===== src/rtl/mult_issue_ctrl_pkg.sv =====
// Shared types and constants for the multiplier issue controller.
// Holds pipeline depth, result-type encodings and the scoreboard entry.
package mult_issue_ctrl_pkg;

    localparam int MULT_PPL_STAGE = 4;

    typedef enum logic [1:0] {
        MT_LOW = 2'b00,
        MT_SXS = 2'b01,
        MT_SXU = 2'b10,
        MT_UXU = 2'b11
    } mult_type_e;

    typedef struct packed {
        logic       valid;
        logic [4:0] rd;
        mult_type_e typ;
    } sb_entry_t;

endpackage


===== src/rtl/mult_issue_ctrl_if.sv =====
// Decode-side issue request, multiplier issue and writeback bundle.
// master = decode/issue side, slave = issue controller.
interface mult_issue_ctrl_if;

    logic       issue_valid;
    logic       issue_is_mult;
    logic [1:0] issue_type;
    logic [4:0] issue_rd;
    logic [4:0] issue_rs1;
    logic [4:0] issue_rs2;
    logic       flush;
    logic       drain_req;

    logic       issue_stall;
    logic       mult_use;
    logic [4:0] mult_rd;
    logic [1:0] mult_type;
    logic       wb_mult_valid;
    logic [4:0] wb_mult_rd;
    logic [1:0] wb_mult_type;
    logic       fwd_rs1;
    logic       fwd_rs2;

    modport master (
        output issue_valid, issue_is_mult, issue_type,
        output issue_rd, issue_rs1, issue_rs2,
        output flush, drain_req,
        input  issue_stall, mult_use, mult_rd, mult_type,
        input  wb_mult_valid, wb_mult_rd, wb_mult_type,
        input  fwd_rs1, fwd_rs2
    );

    modport slave (
        input  issue_valid, issue_is_mult, issue_type,
        input  issue_rd, issue_rs1, issue_rs2,
        input  flush, drain_req,
        output issue_stall, mult_use, mult_rd, mult_type,
        output wb_mult_valid, wb_mult_rd, wb_mult_type,
        output fwd_rs1, fwd_rs2
    );

endinterface


===== src/rtl/mult_issue_ctrl_scoreboard.sv =====
// In-flight multiply tracker: fixed-latency shift register of {valid,rd,type}
// with per-stage register comparators for both sources and the destination.
module mult_issue_ctrl_scoreboard
    import mult_issue_ctrl_pkg::*;
#(
    parameter int STAGES = MULT_PPL_STAGE
) (
    input  logic              clk,
    input  logic              rst,
    input  sb_entry_t         load,
    input  logic [4:0]        rs1,
    input  logic [4:0]        rs2,
    input  logic [4:0]        rd,
    output sb_entry_t         wb,
    output logic [STAGES-1:0] busy,
    output logic [STAGES-1:0] match_rs1,
    output logic [STAGES-1:0] match_rs2,
    output logic [STAGES-2:0] match_rd
);

    sb_entry_t stage_q [STAGES];

    always_ff @(posedge clk) begin
        if (rst) begin
            for (int i = 0; i < STAGES; i++)
                stage_q[i] <= '0;
        end else begin
            stage_q[0] <= load;
            for (int i = 1; i < STAGES; i++)
                stage_q[i] <= stage_q[i-1];
        end
    end

    // x0 never matches: it is neither read nor written
    always_comb begin
        busy      = '0;
        match_rs1 = '0;
        match_rs2 = '0;
        match_rd  = '0;
        for (int i = 0; i < STAGES; i++) begin
            busy[i]      = stage_q[i].valid;
            match_rs1[i] = stage_q[i].valid && rs1 != 5'd0
                           && stage_q[i].rd == rs1;
            match_rs2[i] = stage_q[i].valid && rs2 != 5'd0
                           && stage_q[i].rd == rs2;
        end
        for (int i = 0; i < STAGES-1; i++)
            match_rd[i] = stage_q[i].valid && rd != 5'd0
                          && stage_q[i].rd == rd;
    end

    assign wb = stage_q[STAGES-1];

endmodule


===== src/rtl/mult_issue_ctrl.sv =====
// Issue/hazard controller for the pipelined multiplier: RAW/WAW/WB-port
// stalls, last-stage forwarding, fence drain and in-flight accounting.
module mult_issue_ctrl
    import mult_issue_ctrl_pkg::*;
#(
    parameter int STAGES = MULT_PPL_STAGE,
    parameter int WB_LAT = 1
) (
    input  logic                        clk,
    input  logic                        rst,
    mult_issue_ctrl_if.slave            bus,
    output logic [STAGES-1:0]           busy,
    output logic [$clog2(STAGES+1)-1:0] inflight,
    output logic                        drained
);

    localparam int CW = $clog2(STAGES+1);

    if (STAGES < 2 || WB_LAT < 1 || WB_LAT > STAGES-1) begin : g_bad_cfg
        $error("mult_issue_ctrl: bad STAGES/WB_LAT");
    end

    sb_entry_t         load;
    sb_entry_t         wb;
    logic [STAGES-1:0] m_rs1;
    logic [STAGES-1:0] m_rs2;
    logic [STAGES-2:0] m_rd;
    logic [CW-1:0]     cnt_q;

    logic is_write;
    logic is_noop;
    logic raw_rs1;
    logic raw_rs2;
    logic waw;
    logic wb_port;
    logic drain_blk;

    mult_issue_ctrl_scoreboard #(.STAGES(STAGES)) u_sb (
        .clk       (clk),
        .rst       (rst),
        .load      (load),
        .rs1       (bus.issue_rs1),
        .rs2       (bus.issue_rs2),
        .rd        (bus.issue_rd),
        .wb        (wb),
        .busy      (busy),
        .match_rs1 (m_rs1),
        .match_rs2 (m_rs2),
        .match_rd  (m_rd)
    );

    assign is_write  = bus.issue_rd != 5'd0;
    assign is_noop   = bus.issue_is_mult && !is_write;
    assign raw_rs1   = |m_rs1[STAGES-2:0];
    assign raw_rs2   = |m_rs2[STAGES-2:0];
    assign waw       = |m_rd;
    // a short-latency writer would land on the mult result's WB slot
    assign wb_port   = !bus.issue_is_mult && is_write
                       && busy[STAGES-1-WB_LAT];
    assign drain_blk = bus.issue_is_mult && bus.drain_req;

    assign bus.issue_stall = bus.issue_valid && !is_noop
                             && (raw_rs1 || raw_rs2 || waw
                                 || wb_port || drain_blk);

    assign bus.mult_use = bus.issue_valid && bus.issue_is_mult
                          && is_write && !bus.issue_stall
                          && !bus.flush;

    assign bus.mult_rd   = bus.mult_use ? bus.issue_rd : 5'd0;
    assign bus.mult_type = bus.mult_use ? bus.issue_type : 2'd0;

    assign bus.fwd_rs1 = bus.issue_valid && m_rs1[STAGES-1] && !raw_rs1;
    assign bus.fwd_rs2 = bus.issue_valid && m_rs2[STAGES-1] && !raw_rs2;

    always_comb begin
        load       = '0;
        load.valid = bus.mult_use;
        load.rd    = bus.mult_rd;
        load.typ   = mult_type_e'(bus.mult_type);
    end

    assign bus.wb_mult_valid = wb.valid;
    assign bus.wb_mult_rd    = wb.rd;
    assign bus.wb_mult_type  = wb.typ;

    always_ff @(posedge clk) begin
        if (rst)
            cnt_q <= '0;
        else if (bus.mult_use && !wb.valid)
            cnt_q <= cnt_q + CW'(1);
        else if (!bus.mult_use && wb.valid)
            cnt_q <= cnt_q - CW'(1);
    end

    assign inflight = cnt_q;
    assign drained  = cnt_q == '0 && !bus.mult_use;

endmodule


===== src/flat_wrapper.sv =====
// flat-port wrapper written by rule: the top's interface ports become plain ports
module mult_issue_ctrl_flat import mult_issue_ctrl_pkg::*;
#(
    parameter int STAGES = MULT_PPL_STAGE,
    parameter int WB_LAT = 1
)
  (clk, rst, busy, inflight, drained, bus_issue_valid, bus_issue_is_mult, bus_issue_type, bus_issue_rd, bus_issue_rs1, bus_issue_rs2, bus_flush, bus_drain_req, bus_issue_stall, bus_mult_use, bus_mult_rd, bus_mult_type, bus_wb_mult_valid, bus_wb_mult_rd, bus_wb_mult_type, bus_fwd_rs1, bus_fwd_rs2);
  mult_issue_ctrl_if bus_i ();
  input  logic clk;
  input  logic rst;
  output logic [STAGES-1:0] busy;
  output logic [$clog2(STAGES+1)-1:0] inflight;
  output logic drained;
  input wire logic [$bits(bus_i.issue_valid)-1:0] bus_issue_valid;
  input wire logic [$bits(bus_i.issue_is_mult)-1:0] bus_issue_is_mult;
  input wire logic [$bits(bus_i.issue_type)-1:0] bus_issue_type;
  input wire logic [$bits(bus_i.issue_rd)-1:0] bus_issue_rd;
  input wire logic [$bits(bus_i.issue_rs1)-1:0] bus_issue_rs1;
  input wire logic [$bits(bus_i.issue_rs2)-1:0] bus_issue_rs2;
  input wire logic [$bits(bus_i.flush)-1:0] bus_flush;
  input wire logic [$bits(bus_i.drain_req)-1:0] bus_drain_req;
  output wire logic [$bits(bus_i.issue_stall)-1:0] bus_issue_stall;
  output wire logic [$bits(bus_i.mult_use)-1:0] bus_mult_use;
  output wire logic [$bits(bus_i.mult_rd)-1:0] bus_mult_rd;
  output wire logic [$bits(bus_i.mult_type)-1:0] bus_mult_type;
  output wire logic [$bits(bus_i.wb_mult_valid)-1:0] bus_wb_mult_valid;
  output wire logic [$bits(bus_i.wb_mult_rd)-1:0] bus_wb_mult_rd;
  output wire logic [$bits(bus_i.wb_mult_type)-1:0] bus_wb_mult_type;
  output wire logic [$bits(bus_i.fwd_rs1)-1:0] bus_fwd_rs1;
  output wire logic [$bits(bus_i.fwd_rs2)-1:0] bus_fwd_rs2;
  assign bus_i.issue_valid = bus_issue_valid;
  assign bus_i.issue_is_mult = bus_issue_is_mult;
  assign bus_i.issue_type = bus_issue_type;
  assign bus_i.issue_rd = bus_issue_rd;
  assign bus_i.issue_rs1 = bus_issue_rs1;
  assign bus_i.issue_rs2 = bus_issue_rs2;
  assign bus_i.flush = bus_flush;
  assign bus_i.drain_req = bus_drain_req;
  assign bus_issue_stall = bus_i.issue_stall;
  assign bus_mult_use = bus_i.mult_use;
  assign bus_mult_rd = bus_i.mult_rd;
  assign bus_mult_type = bus_i.mult_type;
  assign bus_wb_mult_valid = bus_i.wb_mult_valid;
  assign bus_wb_mult_rd = bus_i.wb_mult_rd;
  assign bus_wb_mult_type = bus_i.wb_mult_type;
  assign bus_fwd_rs1 = bus_i.fwd_rs1;
  assign bus_fwd_rs2 = bus_i.fwd_rs2;
  mult_issue_ctrl #(.STAGES(STAGES), .WB_LAT(WB_LAT)) u_core (.clk(clk), .rst(rst), .bus(bus_i), .busy(busy), .inflight(inflight), .drained(drained));
endmodule

===== config.mk =====
export PLATFORM = ihp-sg13g2
export DESIGN_NAME = mult_issue_ctrl_flat
export DESIGN_NICKNAME = d
export VERILOG_FILES = /design/src/rtl/mult_issue_ctrl_pkg.sv /design/src/rtl/mult_issue_ctrl_if.sv /design/src/rtl/mult_issue_ctrl_scoreboard.sv /design/src/rtl/mult_issue_ctrl.sv /design/src/flat_wrapper.sv
export SDC_FILE = /design/constraint.sdc
export NUM_CORES = 1
export LEC_CHECK = 0
export BUFFER_PORTS_ARGS = -buffer_cell sg13g2_buf_4
export CORE_UTILIZATION = 40
export DETAILED_ROUTE_END_ITERATION = 8
export PLACE_DENSITY = 0.71
export SYNTH_ARGS = -nofsm -noshare
export SYNTH_HDL_FRONTEND = slang
export SYNTH_SLANG_ARGS = --single-unit

===== constraint.sdc =====
create_clock -name clk -period 1.5 [get_ports clk]
set_clock_uncertainty 0.2 [all_clocks]
set_input_delay 0.225 -clock clk [delete_from_list [all_inputs] [get_ports clk]]
set_output_delay 0.225 -clock clk [all_outputs]
set_load 0.01 [all_outputs]

==> metrics.md, run 1 <==
| Metric | Value |
|---|---|
| Placed Cells | 333 |
| Non-Filler Instances | 362 |
| Cell Chain, Critical Path | xor2_1 -> nor4_2 -> a22oi_1 -> a21oi_2 -> or4_1 -> buf_8 -> buf_16 -> nor2_2 -> buf_4 |
| CP Max Fanout | 8 |
| FMAX | 533.1 MHz |
| Initial Util | 41.03% |
| RSZ-0062 raised after global routing | true |
| H-tree Lvls | 3 |
| Seq. cell area | 1742 sq um |
| Yosys reg bits | 35 |
| Synth Instances | 212 |
| Startpoint types | flip-flop |
| CP arrival | 1.45 ns |
| Die H | roughly 130 um |
| Setup TNS | -4.479 ns |
| DR DRC count | 0 |
| GRT Metal3 Usage | a little over a tenth |
| DR vias | 1765 |
| Final core utilization | 61.73% |
| Die area | 17220 sq um |
| Max-slew headroom | approximately 93% |
| Die width | around 130 um |
| Root Buffer | buf_4 |
| ANT nets after route | 0 |
| Detail Placement HPWL | between 6000 and 7000 um |
| Crit-path leading delay family | simple AND/OR/NAND/NOR gates |
| Hold Crit Class | primary input to flip-flop |
| Top cell type's share of synthesized area | 46.30% |
| Final GP Congestion | 0.5095 |
| Slowest CP cell | or4_1 |
| WS Path Type | flip-flop to output pin |
| Cell taking the most area after synthesis | dfrbpq_1 |
| # IOs | 50 |
| CTS tree | done |
| Core area | 9027 sq um |
| Yosys Warn Count | 1 |
| Sequential share of the synthesized area | a little under half |
| Status | finished with violations |
| Max-fanout violation count | 0 |
| CP Data Required Time | 1.07 ns |
| Pre-CTS setup slack | -0.3096 ns |
| Final wirelength | 7992 um |
| Largest stage delay, worst path | approximately 0.23 ns |
| Worst-margin pin slew | 0.1793 ns |
| Mapped Avg Cell Area | 17.47 sq um |
| First-pass GRT wire length | roughly 13000 um |
| Pin count of the biggest net entering global routing | 9 |
| P per Cell Area | 350.9 nW/um^2 |
| Largest cells by area after synthesis | dfrbpq_1, xor2_1, xnor2_1 |
| Final-layout fill cell count | 497 |
| Ratio of final minimum period to clock period | 125.1% |
| Crit end category | output pin |
| Detailed-router iteration count before antenna repair | 4 |
| Worst setup margin | -0.3758 ns |
| Area occupied by multi-input gates | approximately 2000 sq um |
| Cell Area, Synth | 3703 sq um |
| Failing checks | negative setup slack |
| Tapcell count | 0 |
| 1st-iter DRT viols | 104 |
| Max_cap viols | 0 |
| CTS Sinks | 35 |
| Count of different cell masters after synthesis | 26 |
| Vias per cell | 4.876 |
| Cell Rows | 25 |
| Total clock buffers created by CTS | 9 |
| Worst path bufs/invs | 3 |
| Number of global-route vias before repair | roughly 1.9k |
| Metal2 Usage GRT | 16.62% |
| Share of layout cells above drive strength 1 | 30.66% |
| Final slew viol count | 0 |
| Nets | 382 |
| Avg WL per Cell | 22.08 um |
| Synth-to-Final Area Change | 50.47% |
| Final Hold Vio Count | 0 |
| Worst vdd ir | 2.968 mV |
| Initial antenna violation count | 0 |
| # diodes | 0 |
| Final min period | 1.876 ns |
| Overall routing resource usage | 6.700% |
| Port Buffers | 49 |
| Global route overflow | 0 |
| Clk slew on worst S/H paths | 0.05 ns |
| Metal4 usage | 0% |
| Max clock buf depth | 2 |
| Worst skew pair latency | 0.23 ns |
| Final setup viols | 18 |
| GRT busiest layer | Metal2 |
| Leak Pwr | 0.2515 uW |
==> routing by layer <==
metal / share of wire (%) / wire length (um)
Metal5: 0 / 0
Metal2: 53 / 4206
Metal3: 45 / 3623
Metal4: 2.0 / 163
==> sequential cells by signal, indices dropped and copies added (netlist names) <==
register and cells:
u_core.u_sb.stage_q 32, u_core.inflight 3
==> synth_stat cells <==
| library cell | instances |
|---|---|
| nand2b_1 | 4 |
| a21o_1 | 1 |
| nor2_1 | 12 |
| nand4_1 | 4 |
| or4_1 | 2 |
| nand2_1 | 2 |
| a21oi_2 | 2 |
| a22oi_1 | 2 |
| nand3_1 | 6 |
| mux2_1 | 4 |
| a21oi_1 | 1 |
| nor3_1 | 11 |
| buf_8 | 1 |
| xnor2_1 | 21 |
| inv_1 | 8 |
| and3_1 | 2 |
| inv_8 | 1 |
| nor2b_1 | 28 |
| xor2_1 | 35 |
| dfrbpq_1 | 35 |
| and2_1 | 7 |
| tiehi | 1 |
| buf_1 | 9 |
| nor4_1 | 10 |
| nand3b_1 | 1 |
| nor4_2 | 2 |
==> cell type report <==
class	instances	area share, %
Timing Repair Buffer	112	25.01
Inverter	9	1.107
Tie cell	35	4.559
Clock inverter	5	0.4884
Clock buffer	9	2.345
Sequential cell	35	31.26
Multi-Input combinational cell	157	35.23
==> logic make-up (layout without fill, tap and decap cells) <==
family | after synthesis | after routing | synth area share [%]
buffers and inverters | 19 | 135 | 4.067
xor gates and xnor gates | 56 | 56 | 21.95
AOI/OAI and AO/OA | 6 | 6 | 1.958
and+or+nand+nor | 91 | 91 | 23.57
other | 1 | 35 | 0.1960
DFF | 35 | 35 | 46.30
muxes | 4 | 4 | 1.960
==> per-stage QoR <==
step	hold slack, ns	cell area, sq um	total power (uW)
after global placement	0.04759	4957	1469
after floorplan	0.04636	3983	1380
after CTS	0.006077	5532	1964
after global routing	0.01107	5572	2031
after detailed placement	0.04890	4957	1473
final	0.02046	5572	1955
==> report_power, final <==
part | switching (uW) | internal (uW) | total, uW
Clock | 230 | 230 | 459
Sequential | 7.00 | 1270 | 1280
Combinational | 98.5 | 117 | 215
Total | 335 | 1620 | 1960
==> layout by cell type (no fill, tap or decap), types with 6 or more instances in the layout <==
cell and instances:
nor3_2 6, nand3_1 6, xor2_1 35, buf_4 56, dfrbpq_2 15, nor2_2 8
tiehi 35, dfrbpq_1 20, xnor2_1 21, nor4_2 7, buf_8 9, buf_1 45
nor2b_1 28, inv_1 13, and2_1 7
==> worst reg2reg max path: stages, from the launching register on <==
cell	delay (ns)
dfrbpq_2	0.22
xor2_1	0.14
nor4_2	0.06
a22oi_1	0.13
a21oi_2	0.10
or4_1	0.23
buf_8	0.10
inv_8	0.03
buf_1	0.08
buf_8	0.07
mux2_1	0.16
mux2_1	0.13
==> worst paths after layout <==
kind / startpoint / end / slack (ns) / depth (start not counted)
setup / recovery: u_core.u_sb.stage_q[1][2]$_SDFF_PP0_ / bus_mult_rd[4] / -0.38 / 9
hold / removal: bus_issue_rd[0] / u_core.u_sb.stage_q[0][2]$_SDFF_PP0_ / 0.02 / 3
setup reg to reg: u_core.u_sb.stage_q[1][2]$_SDFF_PP0_ / u_core.inflight[2]$_SDFFE_PP0P_ / -0.28 / 11
hold reg to reg: u_core.u_sb.stage_q[1][0]$_SDFF_PP0_ / u_core.u_sb.stage_q[2][0]$_SDFF_PP0_ / 0.06 / 1
==> what timing repair did <==
| item | 4_1_cts | 5_1_grt |
|---|---|---|
| pin swaps | 19 | 12 |
| hold endpoints to repair | 5 | 0 |
| hold buffers | 5 | 0 |
| endpoints found under the setup margin | 23 | 23 |
| setup buffers | 27 | 6 |
| gates cloned | 0 | 0 |
| resized for setup | 34 | 14 |
No activity file was read; power rests on OpenSTA's default activity.
==> run 2: changes to the inputs <==
CORE_UTILIZATION = 50   (was 40)
PLACE_DENSITY = 0.79   (was 0.71)
==> run 2 against run 1 <==
The flow still finishes with violations (negative setup slack); via count up 10%; count of clock-buffer cells in the layout unchanged; first-iteration DRC count up 35%; worst setup slack worse by 0.049 ns.
==> metrics.md, run 2 (same netlist as run 1, synthesis figures left out) <==
| Metric | Value |
|---|---|
| Status | finished with violations |
| Failing checks | negative setup slack |
| 1st-iter DRT viols | 140 (+35%) |
| Max_cap viols | 0 (unchanged) |
| Final Hold Vio Count | 0 (unchanged) |
| Worst setup margin | -0.4244 ns (-0.04866 ns) |
| Ratio of final minimum period to clock period | 128.3% (+3.2 points) |
| Final-layout fill cell count | 268 (-46%) |
| CTS tree | done |
| Overall routing resource usage | 8.321% (+1.6 points) |
| Final core utilization | 82.10% (+20 points) |
| DR DRC count | 0 (unchanged) |
| Core area | 7105 sq um (-21%) |
| Non-Filler Instances | 386 (+6.6%) |
| Tapcell count | 0 (unchanged) |
| Placed Cells | 348 (+4.5%) |
| Clock share of power | 23.1% (-0.4 points) |
| Global route overflow | 0 (unchanged) |
| Clk slew on worst S/H paths | 0.04 ns (about the same) |
| CP Max Fanout | 5 (-3) |
| Max-fanout violation count | 0 (unchanged) |
| Most frequent cells in the layout | buf_1, buf_4, xor2_1, tiehi, nor2b_1 |
| Area occupied by multi-input gates | 1981 sq um (+0.92%) |
| Hold Slack | 0.01541 ns (-0.005049 ns) |
| Max-slew headroom | 91.83% (-1.0 points) |
| Net Switching | 335.7 uW (+0.19%) |
| Initial antenna violation count | 0 (unchanged) |
| Final setup viols | 23 (+5) |
| Initial Util | 52.12% (+11 points) |
| Die width | 121.1 um (-7.7%) |
| Die H | 121.1 um (-7.7%) |
| # diodes | 0 (unchanged) |
| Final wirelength | 8425 um (+5.4%) |
| Vias per cell | 5.036 (+3.3%) |
| Final min period | 1.924 ns (+0.04866 ns) |
| Internal power | 1628 uW (+0.49%) |
| P per Cell Area | 336.6 nW/um^2 (-4.1%) |
| Sequential Power Share | 65.2% (-0.3 points) |
| Startpoint types | flip-flop |
| Total clock buffers created by CTS | 9 (unchanged) |
| Port Buffers | 49 (unchanged) |
| Synth-to-Final Area Change | 57.52% |
| Final GP Congestion | 0.5319 (+4.4%) |
| Detail Placement HPWL | 6219 um (+1.1%) |
| Die area | 14660 sq um (-15%) |
| Share of layout cells above drive strength 1 | 28.24% (-2.4 points) |
| Worst-margin pin slew | 0.2049 ns (+0.02563 ns) |
| Commonest non-fill, non-tap cell in the layout | buf_1 |
| Pre-CTS setup slack | -0.3306 ns (-0.02093 ns) |
| Leak Pwr | 0.1312 uW (-48%) |
| FMAX | 519.6 MHz (-2.5%) |
| Max clock buf depth | 2 (unchanged) |
| CP arrival | 1.50 ns (+0.05 ns) |
| CTS Sinks | 35 (unchanged) |
| WS Path Type | flip-flop to output pin |
| Seq. cell area | 1740 sq um (-0.10%) |
| CP Data Required Time | 1.07 ns (about the same) |
| RSZ-0062 raised after global routing | true |
| ANT nets after route | 0 (unchanged) |
| DR vias | 1944 (+10%) |
| Number of global-route vias before repair | 2032 (+9.5%) |
| Most flops, register | u_core.u_sb.stage_q |
| Crit end category | output pin |
| Worst skew pair latency | 0.23 ns (about the same) |
| # IOs | 50 (unchanged) |
| Cell Rows | 22 (-12%) |
| Worst vdd ir | 2.859 mV (-3.7%) |
| Hold Crit Class | primary input to flip-flop |
| Sw Ratio | 17.09% (-0.042 points) |
| H-tree Lvls | 3 (unchanged) |
| Number of flip-flops under the largest register name | 32 (unchanged) |
| Final slew viol count | 0 (unchanged) |
| First-pass GRT wire length | 13260 um (+4.6%) |
| Pin count of the biggest net entering global routing | 9 (unchanged) |
| Avg WL per Cell | 21.83 um (-1.1%) |
| Logic pwr share | 11.7% (+0.7 points) |
| Detailed-router iteration count before antenna repair | 4 (unchanged) |
| Root Buffer | buf_4 |
| Nets | 406 (+6.3%) |
## run 2: cell types whose count changed in the layout (fill, tap and decap cells not counted), moves of 2 or more
cell,delta
nor4_2,+2
buf_1,+28
buf_4,-3
dlygate4sd3_1,-2
buf_16,+3
buf_2,-2
nor4_1,-2
## run 2: routing by layer
| metal | track usage, % | up-vias | routed length (um) |
|---|---|---|---|
| Metal3 | 12.53 | 56 | 3610 |
| Metal2 | 21.58 | 854 | 4461 |
| Metal5 | 0 | - | 0 |
| Metal4 | 0.2604 | 0 | 353 |
| Metal1 | - | 1034 | - |
## run 2: cell type report
cell class              instances  area share, %
clock inverters                 5         0.4666
repair buffers                136          28.09
flip-flops and latches         35          29.83
multi-input cells             157          33.97
inverters                       9          1.058
clock buffers                   9          2.240
tie cells                      35          4.355
## run 2: worst max-delay path, stage by stage (launching register included)
cell      delay [ns]
dfrbpq_2        0.22
buf_1           0.09
xor2_1          0.12
nor4_2          0.06
a22oi_1         0.15
a21oi_2         0.10
or4_1           0.20
buf_8           0.11
buf_4           0.09
nor2_2          0.05
buf_4           0.09
## run 2: through the flow
| step | TNS (ns) | total power, uW | cell area, sq um |
|---|---|---|---|
| 6_report | -6.174 | 1964 | 5833 |
| 4_1_cts | -4.247 | 1954 | 5677 |
| 5_1_grt | -8.028 | 2024 | 5833 |
| 3_5_place_dp | -4.934 | 1478 | 5077 |
| 3_3_place_gp | -3.658 | 1472 | 5077 |
| 2_1_floorplan | 0 | 1380 | 3983 |
## run 2: timing repair
action	in CTS	in global routing
setup buffers	24	15
endpoints found under the setup margin	22	23
hold buffers	3	0
endpoints found under the hold margin	6	0
gates resized for setup	42	15
pin swaps	24	18
## run 2: final timing paths
kind                                        start                                    to  slack, ns  cells past startpoint
max          u_core.u_sb.stage_q[1][2]$_SDFF_PP0_                        bus_mult_rd[3]      -0.42                     10
min                               bus_issue_rd[1]  u_core.u_sb.stage_q[0][3]$_SDFF_PP0_       0.02                      3
max reg2reg  u_core.u_sb.stage_q[1][2]$_SDFF_PP0_       u_core.inflight[1]$_SDFFE_PP0P_      -0.35                     11
min reg2reg  u_core.u_sb.stage_q[2][1]$_SDFF_PP0_  u_core.u_sb.stage_q[3][1]$_SDFF_PP0_       0.06                      1
## run 2: power groups by stage
stage                     Combinational, uW  Clock (uW)  Sequential, uW
final                                   230         453            1280
after global routing                    249         495            1280
after CTS                               213         461            1280
after detailed placement                185           0            1290
after global placement                  180           0            1290
after floorplan                        88.9           0            1290
==> run 3: changes to the inputs <==
CORE_UTILIZATION = 45   (was 50)
PLACE_DENSITY = 0.72   (was 0.79)
==> run 3 against run 2 <==
The run still ends with negative setup slack unresolved; hold slack is essentially flat; first-iteration DRC count shrank 58%; routed wire length shrank 8.2%; count of clock-buffer cells in the layout is the same; power shrank 1.3%; sequential share of layout area grew 0.92 points; combinational power shrank 6%; critical path type unchanged; critical endpoint unchanged.
==> metrics.md, run 3 (same netlist as run 1, synthesis figures left out) <==
| Metric | Value |
|---|---|
| Final wirelength | 7734 um (-8.2%) |
| Final Hold Vio Count | 0 (unchanged) |
| Final setup viols | 21 (-8.7%) |
| DR WL Metal4 | 135 um (-62%) |
| Max-slew headroom | 92.56% (+0.73 points) |
| Most frequent cells in the layout | buf_1, buf_4, xor2_1, tiehi, nor2b_1 |
| P per Cell Area | 342.6 nW/um^2 (+1.8%) |
| WL Metal2 | 4135 um (-7.3%) |
| Final slew viol count | 0 (unchanged) |
| CP arrival | 1.44 ns (-0.06 ns) |
| RR Startpoint | u_core.u_sb.stage_q[1][5]$_SDFF_PP0_ |
| ANT nets after route | 0 (unchanged) |
| Root Buffer | buf_4 |
| Clk slew on worst S/H paths | 0.04 ns (about the same) |
| Ratio of final minimum period to clock period | 124.1% (-4.2 points) |
| FMAX | 537.2 MHz (+3.4%) |
| Worst setup startpoint | u_core.u_sb.stage_q[1][5]$_SDFF_PP0_ |
| Detail Placement HPWL | 5989 um (-3.7%) |
| Core area | 7845 sq um (+10%) |
| CTS Sinks | 35 (unchanged) |
| Detailed-router iteration count before antenna repair | 4 (unchanged) |
| Placed cell area | 5051 sq um (-0.50%) |
| CP Max Fanout | 5 (unchanged) |
| Number of global-route vias before repair | 1894 (-6.8%) |
| Die H | 125.7 um (+3.8%) |
| Worst setup margin | -0.3616 ns (+0.06284 ns) |
| 1st-iter DRT viols | 59 (-58%) |
| Initial antenna violation count | 0 (unchanged) |
| Global route overflow | 0 (unchanged) |
| Die area | 15800 sq um (+7.8%) |
| Total clock buffers created by CTS | 9 (unchanged) |
| Logic pwr share | 11.1% (-0.6 points) |
| DR DRC count | 0 (unchanged) |
| CTS tree | done |
| Hold Crit Class | primary input to flip-flop |
| RR Endpoint | u_core.inflight[2]$_SDFFE_PP0P_ |
| Cell Rows | 23 (+4.5%) |
| Clock share of power | 22.8% (-0.3 points) |
| Final GP Congestion | 0.5097 (-4.2%) |
| Max-fanout violation count | 0 (unchanged) |
| Final Power | 1939 uW (-1.3%) |
| CP Data Required Time | 1.07 ns (about the same) |
| Pin count of the biggest net entering global routing | 9 (unchanged) |
| Final min period | 1.862 ns (-0.06284 ns) |
| Setup TNS | -4.918 ns (+1.256 ns) |
| Avg WL per Cell | 20.51 um (-6.0%) |
| Leak Pwr | 0.1771 uW (+35%) |
| Port Buffers | 49 (unchanged) |
| H-tree Lvls | 3 (unchanged) |
| WS Path Type | flip-flop to output pin |
| First-pass GRT wire length | 11910 um (-10%) |
| WL Metal3 | 3456 um (-4.3%) |
| Register-to-Register Path Depth | 10 (-1) |
| Number of flip-flops under the largest register name | 32 (unchanged) |
| Reg-to-reg setup timing slack | -0.20 ns (+0.15 ns) |
| Worst-margin pin slew | 0.1866 ns (-0.01831 ns) |
| RSZ-0062 raised after global routing | true |
| Share of layout cells above drive strength 1 | 26.26% (-2.0 points) |
| Max_cap viols | 0 (unchanged) |
| Net Switching | 316.0 uW (-5.8%) |
| Failing checks | negative setup slack |
| Commonest non-fill, non-tap cell in the layout | buf_1 |
| Overall routing resource usage | 6.923% (-1.4 points) |
| Tapcell count | 0 (unchanged) |
| Vias per cell | 4.761 (-5.5%) |
| Worst vdd ir | 1.895 mV (-34%) |
| Worst skew pair latency | 0.22 ns (about the same) |
| Crit end category | output pin |
| DR vias | 1795 (-7.7%) |
| Non-Filler Cell Area, Final | 5659 sq um (-3.0%) |
| Most flops, register | u_core.u_sb.stage_q |
| Status | finished with violations |
| Sw Ratio | 16.30% (-0.79 points) |
| Synth-to-Final Area Change | 52.82% |
| Sequential Power Share | 66.1% (+0.9 points) |
| # IOs | 50 (unchanged) |
| Internal power | 1622 uW (-0.33%) |
| Final-layout fill cell count | 374 (+40%) |
| Max clock buf depth | 2 (unchanged) |
| Nets | 397 (-2.2%) |
| CP endpoint | bus_mult_rd[3] |
| Die width | 125.7 um (+3.8%) |
| Initial Util | 47.20% (-4.9 points) |
| Startpoint types | flip-flop |
| # diodes | 0 (unchanged) |
## run 3: power by group through the flow
stage                     clock (uW)  sequential (uW)  combinational, uW
after floorplan                    0             1290               88.9
after CTS                        460             1280                201
after global routing             501             1280                236
after detailed placement           0             1290                182
after global placement             0             1290                179
final                            442             1280                216
## run 3: layout make-up
cell class	instances	area, sq um	share of cell area (%)
multi-input cells	157	1938	34.24
repair buffers	127	1508	26.64
flip-flops and latches	35	1740	30.75
clock inverters	5	27.22	0.4809
clock buffers	9	130.6	2.308
inverters	9	61.69	1.090
tie cells	35	254.0	4.489
## run 3: worst max-delay path: stages (launching register included)
cell and delay [ns]:
dfrbpq_2 0.21, xor2_1 0.14, nor4_2 0.08, a22oi_1 0.13, a21oi_2 0.09, or4_1 0.23, buf_8 0.11, buf_2 0.09
nor2_2 0.05, buf_4 0.09
## run 3: repair_timing
action	CTS	global route
gates resized for setup	29	11
pin swaps	23	5
hold buffers	3	1
endpoints found under the hold margin	3	1
setup buffers	15	4
endpoints found under the setup margin	21	23
## run 3: worst min path at each step
stage                                         start                              endpoint  cells after the start
4_1_cts                             bus_issue_rd[2]  u_core.u_sb.stage_q[0][4]$_SDFF_PP0_                      3
6_report                            bus_issue_rd[2]  u_core.u_sb.stage_q[0][4]$_SDFF_PP0_                      3
3_5_place_dp   u_core.u_sb.stage_q[1][0]$_SDFF_PP0_  u_core.u_sb.stage_q[2][0]$_SDFF_PP0_                      1
2_1_floorplan  u_core.u_sb.stage_q[0][0]$_SDFF_PP0_  u_core.u_sb.stage_q[1][0]$_SDFF_PP0_                      1
5_1_grt                             bus_issue_rd[2]  u_core.u_sb.stage_q[0][4]$_SDFF_PP0_                      3
3_3_place_gp   u_core.u_sb.stage_q[2][1]$_SDFF_PP0_  u_core.u_sb.stage_q[3][1]$_SDFF_PP0_                      1
## run 3: layer usage
| metal | GRT usage [%] | vias to the layer above | share of wire, % |
|---|---|---|---|
| Metal1 | - | 1016 | - |
| Metal2 | 17.42 | 751 | 53 |
| Metal3 | 10.96 | 26 | 45 |
| Metal4 | 0.1207 | 2 | 1.7 |
| Metal5 | 0 | - | 0.078 |
## run 3: per-stage QoR
step                util, %  cells  hold slack, ns  setup WS (ns)
floorplan                 -    246         0.04636      0.0009009
global placement      64.38    345         0.04756        -0.2593
detailed placement    64.38    345         0.05028        -0.2799
CTS                   69.98    373        0.002720        -0.3568
global route          72.13    377         0.01299        -0.4639
finish                72.13    377         0.01589        -0.3616
